File: src/rtl/vdec_hs_pkg.sv
// Shared constants and types for the HS control-channel K=9, rate-1/3 convolutional encoder.
package vdec_hs_pkg;

    localparam int HS_MAX_BLK  = 29;
    localparam int HS_TAIL_LEN = 8;
    localparam int HS_K        = 9;

    localparam logic [8:0] HS_G0 = 9'o557;
    localparam logic [8:0] HS_G1 = 9'o663;
    localparam logic [8:0] HS_G2 = 9'o711;

    // Generators packed so generate loops can slice HS_GENS[k*HS_K +: HS_K]
    localparam logic [3*HS_K-1:0] HS_GENS = {HS_G2, HS_G1, HS_G0};

    typedef enum logic [1:0] {
        IDLE = 2'd0,
        DATA = 2'd1,
        TAIL = 2'd2,
        FIN  = 2'd3
    } hs_state_t;

endpackage

File: src/rtl/vdec_hs_cenc_if.sv
// Coded-symbol stream between the encoder and rate matching: valid/ready with a 3-bit symbol.
interface vdec_hs_cenc_if;
    logic       sym_valid;
    logic       sym_ready;
    logic [2:0] sym_data;

    modport master (output sym_valid, output sym_data, input sym_ready);
    modport slave  (input sym_valid, input sym_data, output sym_ready);
endinterface

File: src/rtl/vdec_hs_cenc_sreg.sv
// Encoder shift register sr[7:0] (sr[0]=u[t-1]) plus generator taps for the symbol that follows the update.
module vdec_hs_cenc_sreg
    import vdec_hs_pkg::*;
(
    input  logic       clk,
    input  logic       rst,
    input  logic       clr,
    input  logic       en,
    input  logic       u,
    input  logic       u_nxt,
    output logic [2:0] c_nxt
);

    logic [7:0] sr_reg;
    logic [7:0] sr_next;
    logic [8:0] tap_vec;

    always_comb begin
        sr_next = sr_reg;
        if (clr) begin
            sr_next = '0;
        end else if (en) begin
            sr_next = {sr_reg[6:0], u};
        end
    end

    always_ff @(posedge clk or posedge rst) begin
        if (rst) begin
            sr_reg <= '0;
        end else begin
            sr_reg <= sr_next;
        end
    end

    // Align taps with generator bits: bit 8 is the new input, bit 8-j is u[t-j]
    assign tap_vec[8] = u_nxt;
    for (genvar gi = 0; gi < 8; gi++) begin : g_tap
        assign tap_vec[gi] = sr_next[7-gi];
    end

    for (genvar gi = 0; gi < 3; gi++) begin : g_code
        assign c_nxt[gi] = ^(tap_vec & HS_GENS[gi*HS_K +: HS_K]);
    end

endmodule

File: src/rtl/vdec_hs_cenc.sv
// HS control-channel convolutional encoder top: FSM, symbol counter and registered symbol stream.
// Optional status ports start_err/sym_idx are built when HS_CENC_STATUS_EN is defined.
module vdec_hs_cenc
    import vdec_hs_pkg::*;
(
    input  logic        clk,
    input  logic        rst,
    input  logic        start,
    input  logic [28:0] info_bits,
    input  logic [4:0]  codeblk_size,
    output logic        busy,
    output logic        done,
    output logic [5:0]  codeblk_size_p7,
    vdec_hs_cenc_if.master sym
`ifdef HS_CENC_STATUS_EN
    ,
    output logic        start_err,
    output logic [5:0]  sym_idx
`endif
);

    hs_state_t   state_reg;
    logic [28:0] info_reg;
    logic [4:0]  size_reg;
    logic [5:0]  cnt_reg;
    logic [5:0]  p7_reg;
    logic        busy_reg;
    logic        done_reg;
    logic        sym_valid_reg;
    logic [2:0]  sym_data_reg;

    logic        start_acc;
    logic        hs;
    logic [4:0]  size_clamp;
    logic [28:0] info_mask;
    logic        u_nxt;
    logic [2:0]  c_nxt;

    assign start_acc  = start && (state_reg == IDLE);
    assign hs         = sym_valid_reg && sym.sym_ready;
    assign size_clamp = (codeblk_size > 5'(HS_MAX_BLK)) ? 5'(HS_MAX_BLK) : codeblk_size;
    // Bits above the block size are zeroed so shifting info_reg naturally feeds the zero tail
    assign info_mask  = info_bits & ~({29{1'b1}} << size_clamp);
    assign u_nxt      = start_acc ? info_mask[0] : info_reg[1];

    vdec_hs_cenc_sreg u_sreg (
        .clk   (clk),
        .rst   (rst),
        .clr   (start_acc),
        .en    (hs),
        .u     (info_reg[0]),
        .u_nxt (u_nxt),
        .c_nxt (c_nxt)
    );

    always_ff @(posedge clk or posedge rst) begin
        if (rst) begin
            state_reg     <= IDLE;
            info_reg      <= '0;
            size_reg      <= '0;
            cnt_reg       <= '0;
            p7_reg        <= '0;
            busy_reg      <= 1'b0;
            done_reg      <= 1'b0;
            sym_valid_reg <= 1'b0;
            sym_data_reg  <= '0;
`ifdef HS_CENC_STATUS_EN
            start_err     <= 1'b0;
`endif
        end else begin
            done_reg <= 1'b0;
`ifdef HS_CENC_STATUS_EN
            start_err <= start && (state_reg != IDLE);
`endif
            unique case (state_reg)
                IDLE: begin
                    if (start) begin
                        info_reg      <= info_mask;
                        size_reg      <= size_clamp;
                        p7_reg        <= 6'(size_clamp) + 6'd7;
                        cnt_reg       <= '0;
                        busy_reg      <= 1'b1;
                        sym_valid_reg <= 1'b1;
                        sym_data_reg  <= c_nxt;
                        state_reg     <= (size_clamp != '0) ? DATA : TAIL;
                    end
                end
                DATA: begin
                    if (hs) begin
                        info_reg     <= info_reg >> 1;
                        cnt_reg      <= cnt_reg + 6'd1;
                        sym_data_reg <= c_nxt;
                        if (cnt_reg == 6'(size_reg) - 6'd1) begin
                            state_reg <= TAIL;
                        end
                    end
                end
                TAIL: begin
                    if (hs) begin
                        info_reg     <= info_reg >> 1;
                        cnt_reg      <= cnt_reg + 6'd1;
                        sym_data_reg <= c_nxt;
                        if (cnt_reg == 6'(size_reg) + 6'(HS_TAIL_LEN - 1)) begin
                            sym_valid_reg <= 1'b0;
                            state_reg     <= FIN;
                        end
                    end
                end
                FIN: begin
                    done_reg  <= 1'b1;
                    busy_reg  <= 1'b0;
                    state_reg <= IDLE;
                end
                default: state_reg <= IDLE;
            endcase
        end
    end

    assign busy            = busy_reg;
    assign done            = done_reg;
    assign codeblk_size_p7 = p7_reg;
    assign sym.sym_valid   = sym_valid_reg;
    assign sym.sym_data    = sym_data_reg;
`ifdef HS_CENC_STATUS_EN
    assign sym_idx         = cnt_reg;
`endif

endmodule

File: src/flat_wrapper.sv
// flat-port wrapper written by rule: the top's interface ports become plain ports
module vdec_hs_cenc_flat import vdec_hs_pkg::*;
  (clk, rst, start, info_bits, codeblk_size, busy, done, codeblk_size_p7, sym_sym_valid, sym_sym_data, sym_sym_ready);
  vdec_hs_cenc_if sym_i ();
  input  logic clk;
  input  logic rst;
  input  logic start;
  input  logic [28:0] info_bits;
  input  logic [4:0] codeblk_size;
  output logic busy;
  output logic done;
  output logic [5:0] codeblk_size_p7;
  output wire logic [$bits(sym_i.sym_valid)-1:0] sym_sym_valid;
  output wire logic [$bits(sym_i.sym_data)-1:0] sym_sym_data;
  input wire logic [$bits(sym_i.sym_ready)-1:0] sym_sym_ready;
  assign sym_sym_valid = sym_i.sym_valid;
  assign sym_sym_data = sym_i.sym_data;
  assign sym_i.sym_ready = sym_sym_ready;
  vdec_hs_cenc u_core (.clk(clk), .rst(rst), .start(start), .info_bits(info_bits), .codeblk_size(codeblk_size), .busy(busy), .done(done), .codeblk_size_p7(codeblk_size_p7), .sym(sym_i));
endmodule
File: config.mk
export PLATFORM = ihp-sg13g2
export DESIGN_NAME = vdec_hs_cenc_flat
export DESIGN_NICKNAME = d
export VERILOG_FILES = /design/src/rtl/vdec_hs_pkg.sv /design/src/rtl/vdec_hs_cenc_if.sv /design/src/rtl/vdec_hs_cenc_sreg.sv /design/src/rtl/vdec_hs_cenc.sv /design/src/flat_wrapper.sv
export SDC_FILE = /design/constraint.sdc
export NUM_CORES = 1
export LEC_CHECK = 0
export BUFFER_PORTS_ARGS = -buffer_cell sg13g2_buf_2
export CORE_ASPECT_RATIO = 1.5
export CORE_UTILIZATION = 56
export DETAILED_ROUTE_END_ITERATION = 12
export PLACE_DENSITY = 0.88
export SLEW_MARGIN = 20
export SYNTH_ARGS = -nofsm -noshare
export SYNTH_HDL_FRONTEND = slang
export SYNTH_HIERARCHICAL = 1
export SYNTH_SLANG_ARGS = --single-unit
File: constraint.sdc
create_clock -name clk -period 4.3 [get_ports clk]
set_input_delay 0.645 -clock clk [delete_from_list [all_inputs] [get_ports clk]]
set_output_delay 0.645 -clock clk [all_outputs]
set_load 0.01 [all_outputs]
==> summary.txt, run 1 <==
Critical path
  • Reg2reg end: u_core/info_reg[20]$_DFFE_PP0P_
  • Setup crit start kind: input port
  • CP required: roughly 4500 ps
  • Worst Setup SP: codeblk_size[0]
  • R2R setup slack: around 2600 ps
  • Worst R2R Path Depth: 9
  • Crit path DAT: between 1500 and 2000 ps
  • CP Class: input port to register
  • Critical Path End Type: register
  • CP Max Fanout: 5
  • RR Startpoint: u_core/state_reg[0]$_DFFE_PP0P_

Clocking
  • Deepest clock path buffer count: 2
  • Root Driver: buf_4
  • CTS Hold Bufs: 0
  • Clock latency on the worst-skew pair: about 330 ps
  • CTS tree: built
  • Post-CTS Setup Inserts: 0
  • Clock slew at reported path FFs: 30 ps
  • Htree depth: 4
  • CTS resizes: 0
  • TritonCTS Sinks: 62
  • CTS Buf Count: 17

STA
  • Final hold vios: 0
  • RSZ-0062 raised after global routing: no
  • TNS Setup: 0 ps
  • Final setup vio count: 0
  • Period utilization: 39.7%
  • Max frequency: 586 MHz
  • Worst Clk Skew: between 6 and 7 ps
  • Max-slew violation count: 0
  • Slew @ Worst Pin: ~330 ps
  • Max-fanout violation count: 1
  • Period minus WS final: approximately 1700 ps
  • Max-slew headroom: about 87%

Synthesis
  • Register area share after synthesis: between 40% and 50%
  • Gate Count Post-Synth: 391
  • Synth Net Count: between 400 and 500
  • Synth warn: 5
  • Main synth FF type: dfrbpq_1
  • Synth Area per Inst: 16.0 um^2
  • Netlist cell types: 34
  • Mapped cell area: roughly 0.0063 mm^2
  • Flops & latches, synth: just over 60

Power and ir drop
  • Reg power frac: 54.3%
  • Maximum vdd drop: around 0.0023 V
  • Clock Power Share: between 10% and 20%
  • Leakage: about 0.27 uW
  • Sw Share: 25.6%
  • Pint: 1700 uW
  • Switching power total: about 590 uW
  • Combinational power share: about a quarter
  • Tot Pwr: around 2300 uW
  • Power per cell area: 323 mW/mm^2

Finish
  • Area Growth Syn to Fin: 12.9%
  • Commonest non-fill, non-tap cell in the layout: dfrbpq_1
  • Fraction of layout cells with a size suffix above 1: 15.9%
  • Most frequent cells in the layout: dfrbpq_1 (62), a21oi_1 (50), buf_2 (49)
  • Final nets: 504
  • Ant diodes: 0
  • Largest register FFs: 29

Routing
  • Vias: 3,103
  • Initial DRC count: just over 300
  • Metal2 WL: roughly 6.4 mm
  • Detailed Route WL: between 10 and 15 mm
  • DR WL/cell: 25.6 um
  • DR DRC count: 0
  • Metal4 wire len: 832 um
  • Post-DRT Antenna Nets: 0
  • WL Metal3: ~4.6 mm
  • TritonRoute pass-1 iters: 5
  • Routed vias/inst: between 6 and 7

Run
  • Max-cap violations: 0

Floorplan
  • Die area: 0.0199 mm^2
  • # IOs: 50
  • # Taps: 0
  • Die Width: between 100 and 150 um
  • Die Y-Extent: 164 um
  • Core ar.: 0.0107 mm^2
  • Initial core utilization: 58.4%
  • Row count: 33

Worst hold path
  • Hold Path Cell Cnt: 2
  • Min-delay worst type: register to register
  • Worst hold start: u_core/codeblk_size_p7[1]$_DFFE_PP0P_
  • Worst hold endpoint: u_core/codeblk_size_p7[1]$_DFFE_PP0P_

Placement
  • Routability cong.: 0.521
  • PortBufs: a little under 50
  • HPWL after detailed placement: 9.24 mm

Global routing
  • Largest net degree at the start of global routing: 17
  • GRT overflow: 0
  • Initial antenna violation count: 0
  • GRT Overall Usage: slightly below 9%
  • First-pass GRT wire length: approximately 19 mm
  • Vias in the first global route: approximately 3,000

Outcome
  • Failing checks: fanout limit
  • Outcome: complete, but fails checks
critical path, cell delays in order:
cell and delay (ps):
buf_2 80, nor4_1 310, nand2b_1 160, nand2_1 80, o21ai_1 70, xnor2_1 140
xnor2_1 180, xnor2_1 130, mux2_1 120
power groups by stage:
stage | Sequential, uW | Clock (uW) | Combinational [uW]
after floorplan | 1210 | 0 | 460
after global placement | 1240 | 0 | 564
after detailed placement | 1250 | 0 | 593
after CTS | 1240 | 445 | 600
after global routing | 1260 | 471 | 672
final | 1240 | 439 | 605
Yosys cell counts (2+ instances only):
cell type   n  area, um^2
a21o_1      8         102
a21oi_1    50         454
a21oi_2     2        29.0
a22oi_1     5        54.2
and2_1     13         118
and3_1      3        38.1
and4_1      3        43.5
buf_1      11        79.8
buf_2       8        72.6
buf_4       6        87.1
buf_8       2        47.2
dfrbpq_1   62        3040
inv_1      14        76.2
mux2_1      9         163
nand2_1    27         196
nand2_2     3        32.7
nand2b_1   15         136
nand3_1    16         145
nand3b_1    3        38.1
nand4_1     3        32.7
nor2_1     42         305
nor2b_1     4        36.3
nor3_1      8        72.6
nor4_1      4        43.5
o21ai_1    35         318
or2_1       7        63.5
xnor2_1    16         232
xor2_1      6        87.1
per-layer routing:
| layer | GRT usage [%] | vias up | part of all wire, % |
|---|---|---|---|
| Metal1 | - | 1527 | - |
| Metal2 | 23.9 | 1429 | 54 |
| Metal3 | 11.8 | 143 | 39 |
| Metal4 | 0.418 | 4 | 7.0 |
| Metal5 | 0 | - | 0.10 |
worst max-delay path by stage:
stage,endpoint,cells after the start
finish,u_core/sym.sym_data[2]$_DFFE_PP0P_,9
global route,u_core/sym.sym_data[2]$_DFFE_PP0P_,9
CTS,u_core/sym.sym_data[2]$_DFFE_PP0P_,9
detailed placement,u_core/sym.sym_data[2]$_DFFE_PP0P_,9
global placement,u_core/info_reg[5]$_DFFE_PP0P_,6
floorplan,u_core/sym.sym_data[0]$_DFFE_PP0P_,9
layout make-up:
cell class,instances,area [um^2]
Fill cell,529,3660
Sequential cell,62,3040
Multi-Input combinational cell,288,2850
Timing Repair Buffer,83,691
Clock buffer,17,392
Inverter,14,76.2
Clock inverter,2,10.9
kinds of logic after synthesis:
| logic type | synth area share (%) |
|---|---|
| XOR/XNOR | 5.11 |
| AO/OA/AOI/OAI | 15.3 |
| flip-flops | 48.6 |
| AND/OR/NAND/NOR | 22.0 |
| multiplexers | 3.22 |
| buffers and inverters | 5.80 |
stage by stage:
step | setup slack (ps) | cells | util, % | hold slack (ps) | area, um^2
after global routing | 2510 | 466 | 65.9 | 320 | 7060
after global placement | 2360 | 447 | 62.1 | 274 | 6660
final | 2590 | 466 | 65.9 | 294 | 7060
after CTS | 2630 | 466 | 65.9 | 298 | 7060
after detailed placement | 2280 | 447 | 62.1 | 288 | 6660
after floorplan | 2480 | 391 | - | 277 | 6250
(Power assumes the default switching activity.)
==> inputs of run 2 (changes only) <==
==> constraint.sdc (replaced) <==
create_clock -name clk -period 1.6 [get_ports clk]
set_input_delay 0.24 -clock clk [delete_from_list [all_inputs] [get_ports clk]]
set_output_delay 0.24 -clock clk [all_outputs]
set_load 0.01 [all_outputs]
==> run 2 against run 1 <==
Register-to-register slack worse by 2400 ps. Critical path type is now register to register. Sequential power rose to 2.7 times the previous value. The flow still finishes with violations (fanout limit). Non-clock buffer count up 7. Utilization up 0.68 points. Via count down 0.16%. Highest routed layer is now Metal4.
==> summary.txt, run 2 (synthesized netlist as in run 1, its figures left out) <==
Outcome
  • Outcome: complete, but fails checks (unchanged)
  • Failing checks: fanout limit (unchanged)

Clocking
  • Htree depth: 4 (unchanged)
  • TritonCTS Sinks: 62 (unchanged)
  • CTS Hold Bufs: 0 (unchanged)
  • Deepest clock path buffer count: 2 (unchanged)
  • Clock slew at reported path FFs: 30 ps (about the same)
  • Post-CTS Setup Inserts: 0 (unchanged)
  • CTS tree: built (unchanged)
  • Root Driver: buf_4 (unchanged)
  • CTS Buf Count: 17 (unchanged)
  • Clock latency on the worst-skew pair: 330 ps (about the same)
  • CTS resizes: 0 (unchanged)

Routing
  • DR WL/cell: 25.3 um (was 25.6 um)
  • Routed vias/inst: 6.55 (was 6.66)
  • Detailed Route WL: 12.0 mm (was 11.9 mm)
  • Post-DRT Antenna Nets: 0 (unchanged)
  • Initial DRC count: 213 (was 305)
  • DR DRC count: 0 (unchanged)
  • Vias: 3,098 (was 3,103)
  • TritonRoute pass-1 iters: 4 (was 5)

Floorplan
  • # Taps: 0 (unchanged)
  • Row count: 33 (unchanged)
  • Die Y-Extent: 164 um (unchanged)
  • # IOs: 50 (unchanged)
  • Die area: 0.0199 mm^2 (unchanged)
  • Core ar.: 0.0107 mm^2 (unchanged)
  • Initial core utilization: 58.4% (unchanged)
  • Die Width: 121 um (unchanged)

Placement
  • Routability cong.: 0.527 (was 0.521)
  • # placed instances: 454 (was 447)
  • PortBufs: 49 (unchanged)
  • Setup Slack @ Placement: 111 ps (was 2280 ps)
  • HPWL after detailed placement: 9.25 mm (was 9.24 mm)

Finish
  • Final nets: 511 (was 504)
  • Ant diodes: 0 (unchanged)
  • Largest register FFs: 29 (unchanged)
  • Fillers: 521 (was 529)
  • Fraction of layout cells with a size suffix above 1: 16.5% (was 15.9%)
  • Fin cells: 473 (was 466)
  • Most frequent cells in the layout: dfrbpq_1 (62), buf_2 (52), a21oi_1 (50) (was dfrbpq_1 (62), a21oi_1 (50), buf_2 (49))
  • Area Growth Syn to Fin: 14.1% (was 12.9%)
  • Commonest non-fill, non-tap cell in the layout: dfrbpq_1 (unchanged)

Critical path
  • Worst path bufs/invs: 2 (was 1)
  • Crit path capture: u_core/sym.sym_data[1]$_DFFE_PP0P_ (was u_core/sym.sym_data[2]$_DFFE_PP0P_)
  • CP required: 1810 ps (was 4520 ps)
  • Setup crit start kind: register (was input port)
  • Stages on worst setup path: 8 (was 9)
  • Crit path DAT: 1590 ps (was 1920 ps)
  • RR Startpoint: u_core/state_reg[0]$_DFFE_PP0P_ (unchanged)
  • Critical Path End Type: register (unchanged)
  • Worst R2R Path Depth: 8 (was 9)
  • CP delay by family, top: simple AND/OR/NAND/NOR gates (unchanged)
  • Reg2reg end: u_core/sym.sym_data[1]$_DFFE_PP0P_ (was u_core/info_reg[20]$_DFFE_PP0P_)
  • R2R setup slack: 220 ps (was 2630 ps)
  • Worst-path cell chain: nor2_2 > nand2_2 > inv_1 > buf_2 > nand2b_1 > xor2_1 > xnor2_1 > mux2_1 (was buf_2 > nor4_1 > nand2b_1 > nand2_1 > o21ai_1 > xnor2_1 > xnor2_1 > xnor2_1 > mux2_1)
  • Worst path slowest cell: dfrbpq_1 (was nor4_1)
  • Worst path max stage delay: 250 ps (was 310 ps)
  • CP Class: register to register (was input port to register)
  • CP Max Fanout: 8 (was 5)
  • Worst Setup SP: u_core/state_reg[0]$_DFFE_PP0P_ (was codeblk_size[0])

Worst hold path
  • Min-delay worst type: input port to register (was register to register)

Global routing
  • First-pass GRT wire length: 19.3 mm (was 19.2 mm)
  • GRT Overall Usage: 8.73% (was 8.69%)
  • Largest net degree at the start of global routing: 17 (unchanged)
  • Initial antenna violation count: 0 (unchanged)
  • Vias in the first global route: 3,079 (was 3,047)
  • GRT overflow: 0 (unchanged)

STA
  • Worst Clk Skew: 6.93 ps (was 6.14 ps)
  • Max-slew headroom: 87.9% (was 86.9%)
  • Period minus WS final: 1380 ps
  • Final setup vio count: 0 (unchanged)
  • Slew @ Worst Pin: 304 ps (was 328 ps)
  • Max-slew violation count: 0 (unchanged)
  • TNS Setup: 0 ps (unchanged)
  • Final hold vios: 0 (unchanged)
  • Setup WS post-layout: 225 ps (was 2590 ps)
  • Max-fanout violation count: 1 (unchanged)
  • RSZ-0062 raised after global routing: no (unchanged)
  • Max frequency: slightly above 700 MHz
  • Period utilization: a little under nine tenths

Power and ir drop
  • Power per cell area: 861 mW/mm^2 (was 323 mW/mm^2)
  • Maximum vdd drop: 0.00731 V (was 0.00227 V)
  • Leakage: 0.270 uW (was 0.273 uW)
  • Tot Pwr: 6150 uW (was 2280 uW)

Run
  • Max-cap violations: 0 (unchanged)
## run 2: worst min path at each step
| stage | start | to | slack, ps | cells after the start |
|---|---|---|---|---|
| 5_1_grt | info_bits[20] | u_core/info_reg[20]$_DFFE_PP0P_ | 80 | 3 |
| 3_5_place_dp | u_core/info_reg[28]$_DFFE_PP0P_ | u_core/info_reg[28]$_DFFE_PP0P_ | 290 | 2 |
| 6_report | info_bits[18] | u_core/info_reg[18]$_DFFE_PP0P_ | 100 | 3 |
| 2_1_floorplan | u_core/info_reg[28]$_DFFE_PP0P_ | u_core/info_reg[28]$_DFFE_PP0P_ | 280 | 2 |
| 4_1_cts | info_bits[20] | u_core/info_reg[20]$_DFFE_PP0P_ | 90 | 3 |
| 3_3_place_gp | u_core/codeblk_size_p7[1]$_DFFE_PP0P_ | u_core/codeblk_size_p7[1]$_DFFE_PP0P_ | 270 | 2 |
## run 2: final cells by class
| class | instances | area, um^2 | share of cell area, % |
|---|---|---|---|
| clock inverters | 2 | 10.9 | 0.153 |
| clock buffers | 17 | 392 | 5.49 |
| repair buffers | 90 | 764 | 10.7 |
| multi-input cells | 288 | 2850 | 40.0 |
| flip-flops and latches | 62 | 3040 | 42.6 |
| inverters | 14 | 76.2 | 1.07 |
## run 2: per-stage QoR
step	util [%]	hold slack [ps]	cell area (um^2)
after floorplan	-	277	6250
after global placement	62.8	275	6730
after detailed placement	62.8	291	6730
after CTS	66.6	86.3	7130
after global routing	66.6	79.7	7130
final	66.6	98.3	7130
## run 2: power by group
part           internal (uW)  switching [uW]  total (uW)
sequential              3010             329        3340
combinational            818             807        1620
clock                    755             426        1180
## run 2: routing by layer
layer / global-route usage [%] / wire length (um) / share of wire, %
Metal5: 0 / 0 / 0
Metal4: 0.209 / 683 / 5.7
Metal3: 12.1 / 4780 / 40
Metal2: 23.9 / 6520 / 54
## run 2: tightest hold or removal path: cells and delay by family
| family | cells | cell delay, ps |
|---|---|---|
| buffers and inverters | 1 | 60 |
| AOI/OAI and AO/OA | 2 | 90 |
==> inputs of run 3 (changes only) <==
--- a/config.mk
+++ b/config.mk
@@ -10,6 +10,7 @@
 export CORE_UTILIZATION = 56
 export DETAILED_ROUTE_END_ITERATION = 12
 export PLACE_DENSITY = 0.88
+export RECOVER_POWER = 50
 export SLEW_MARGIN = 20
 export SYNTH_ARGS = -nofsm -noshare
 export SYNTH_HDL_FRONTEND = slang
==> run 3 against run 2 <==
The run still ends with fanout limit unresolved. Sequential power is essentially flat. Clock power hardly changed. Clock skew is essentially flat. Wire length stayed put. Final cell count unchanged. Critical path depth unchanged. Largest power group unchanged.
==> summary.txt, run 3 (synthesized netlist as in run 1, its figures left out) <==
Clocking
  • Deepest clock path buffer count: 2 (unchanged)
  • Clock slew at reported path FFs: 30 ps (about the same)
  • Root Driver: buf_4 (unchanged)
  • Htree depth: 4 (unchanged)
  • CTS tree: built (unchanged)
  • CTS Buf Count: 17 (unchanged)
  • TritonCTS Sinks: 62 (unchanged)
  • CTS resizes: 0 (unchanged)
  • CTS Hold Bufs: 0 (unchanged)
  • Clock latency on the worst-skew pair: 330 ps (about the same)
  • Post-CTS Setup Inserts: 0 (unchanged)

Outcome
  • Outcome: complete, but fails checks (unchanged)
  • Failing checks: fanout limit (unchanged)

Finish
  • Final nets: 511 (unchanged)
  • Commonest non-fill, non-tap cell in the layout: dfrbpq_1 (unchanged)
  • Utilization after layout: 66.4% (was 66.6%)
  • Most frequent cells in the layout: dfrbpq_1 (62), a21oi_1 (50), buf_2 (45) (was dfrbpq_1 (62), buf_2 (52), a21oi_1 (50))
  • Ant diodes: 0 (unchanged)
  • Fillers: 523 (was 521)
  • Area Growth Syn to Fin: 13.9% (was 14.1%)
  • Fraction of layout cells with a size suffix above 1: 15.0% (was 16.5%)
  • Largest register FFs: 29 (unchanged)

Run
  • Max-cap violations: 0 (unchanged)

Global routing
  • Initial antenna violation count: 0 (unchanged)
  • Vias in the first global route: 3,079 (unchanged)
  • GRT overflow: 0 (unchanged)
  • Largest net degree at the start of global routing: 17 (unchanged)
  • First-pass GRT wire length: 19.3 mm (unchanged)
  • GRT Overall Usage: 8.73% (unchanged)

STA
  • Period utilization: 86.3% (was 86.0%)
  • Final setup vio count: 0 (unchanged)
  • RSZ-0062 raised after global routing: no (unchanged)
  • WHS: 99.0 ps (was 98.3 ps)
  • TNS Setup: 0 ps (unchanged)
  • Max-slew violation count: 0 (unchanged)
  • Max-slew headroom: 88.4% (was 87.9%)
  • Period minus WS final: 1380 ps (about the same)
  • Final hold vios: 0 (unchanged)
  • Max frequency: 724 MHz (was 727 MHz)
  • Slew @ Worst Pin: 290 ps (was 304 ps)
  • Worst Clk Skew: 6.67 ps (was 6.93 ps)
  • Max-fanout violation count: 1 (unchanged)

Power and ir drop
  • Leakage: 0.271 uW (was 0.270 uW)
  • Tot Pwr: 6140 uW (was 6150 uW)
  • Power per cell area: 862 mW/mm^2 (was 861 mW/mm^2)
  • Maximum vdd drop: 0.00858 V (was 0.00731 V)

Routing
  • Routed vias/inst: 6.54 (was 6.55)
  • Detailed Route WL: 12.0 mm (unchanged)
  • Post-DRT Antenna Nets: 0 (unchanged)
  • DR DRC count: 0 (unchanged)
  • DR WL/cell: 25.3 um (unchanged)
  • Vias: 3,094 (was 3,098)
  • TritonRoute pass-1 iters: 4 (unchanged)
  • Initial DRC count: 211 (was 213)

Floorplan
  • # Taps: 0 (unchanged)
  • Row count: 33 (unchanged)
  • Die area: 0.0199 mm^2 (unchanged)
  • Die Y-Extent: 164 um (unchanged)
  • Die Width: 121 um (unchanged)
  • Core ar.: 0.0107 mm^2 (unchanged)
  • # IOs: 50 (unchanged)
  • Initial core utilization: 58.4% (unchanged)

Critical path
  • Worst-path cell chain: nor2_2 > nand2_2 > inv_1 > buf_2 > nand2b_1 > xor2_1 > xnor2_1 > mux2_1 (unchanged)
  • Setup crit start kind: register (unchanged)
  • Crit path DAT: 1590 ps (about the same)
  • Critical Path End Type: register (unchanged)
  • Worst path bufs/invs: 2 (unchanged)
  • CP required: 1810 ps (about the same)
  • Worst path max stage delay: 250 ps (about the same)
  • CP Class: register to register (unchanged)
  • CP Max Fanout: 8 (unchanged)
  • CP delay by family, top: simple AND/OR/NAND/NOR gates (unchanged)
  • Worst path slowest cell: dfrbpq_1 (unchanged)

Worst hold path
  • Min-delay worst type: input port to register (unchanged)

Placement
  • HPWL after detailed placement: 9.25 mm (unchanged)
  • Routability cong.: 0.527 (unchanged)
  • PortBufs: 49 (unchanged)
[run 3: cell count changes in the layout (fill, tap and decap cells not counted)]
| cell | previous run | this run |
|---|---|---|
| buf_1 | 37 | 44 |
| buf_2 | 52 | 45 |
[run 3: where the power goes]
part           internal (uW)  total, uW  switching, uW
clock network            755       1180            426
logic                    810       1620            807
registers               3010       3340            327
total                   4580       6140           1560
[run 3: final timing paths]
check | endpoint | from | cells past startpoint | slack (ps)
min in group asynchronous | u_core/u_sreg/sr_reg[5]$_DFF_PP0_ | rst | 2 | 300
hold reg to reg | u_core/busy$_DFFE_PP0P_ | u_core/busy$_DFFE_PP0P_ | 2 | 300
setup reg to reg | u_core/sym.sym_data[1]$_DFFE_PP0P_ | u_core/state_reg[0]$_DFFE_PP0P_ | 8 | 220
setup / recovery | u_core/sym.sym_data[1]$_DFFE_PP0P_ | u_core/state_reg[0]$_DFFE_PP0P_ | 8 | 220
hold / removal | u_core/info_reg[18]$_DFFE_PP0P_ | info_bits[18] | 3 | 100
max in group asynchronous | u_core/info_reg[6]$_DFFE_PP0P_ | rst | 4 | 800
[run 3: cell type report]
| type | instances | area, um^2 | area share (%) |
|---|---|---|---|
| Multi-Input combinational cell | 288 | 2850 | 40.1 |
| Clock inverter | 2 | 10.9 | 0.153 |
| Inverter | 14 | 76.2 | 1.07 |
| Clock buffer | 17 | 392 | 5.50 |
| Sequential cell | 62 | 3040 | 42.6 |
| Timing Repair Buffer | 90 | 751 | 10.5 |
[run 3: worst min-delay path, stage by stage]
cell and delay, ps:
buf_2 60, o21ai_1 40, o21ai_1 50
[run 3: per-layer routing]
metal	wire, um	global-route usage [%]	part of all wire, %
Metal2	6530	23.9	54
Metal5	0	0	0
Metal3	4780	12.1	40
Metal4	678	0.209	5.7
[run 3: through the flow]
stage / std cells / worst slack, ps / cell area [um^2]
floorplan: 391 / 132 / 6250
global placement: 454 / 166 / 6730
detailed placement: 454 / 111 / 6730
CTS: 473 / 236 / 7130
global route: 473 / 131 / 7120
finish: 473 / 219 / 7120
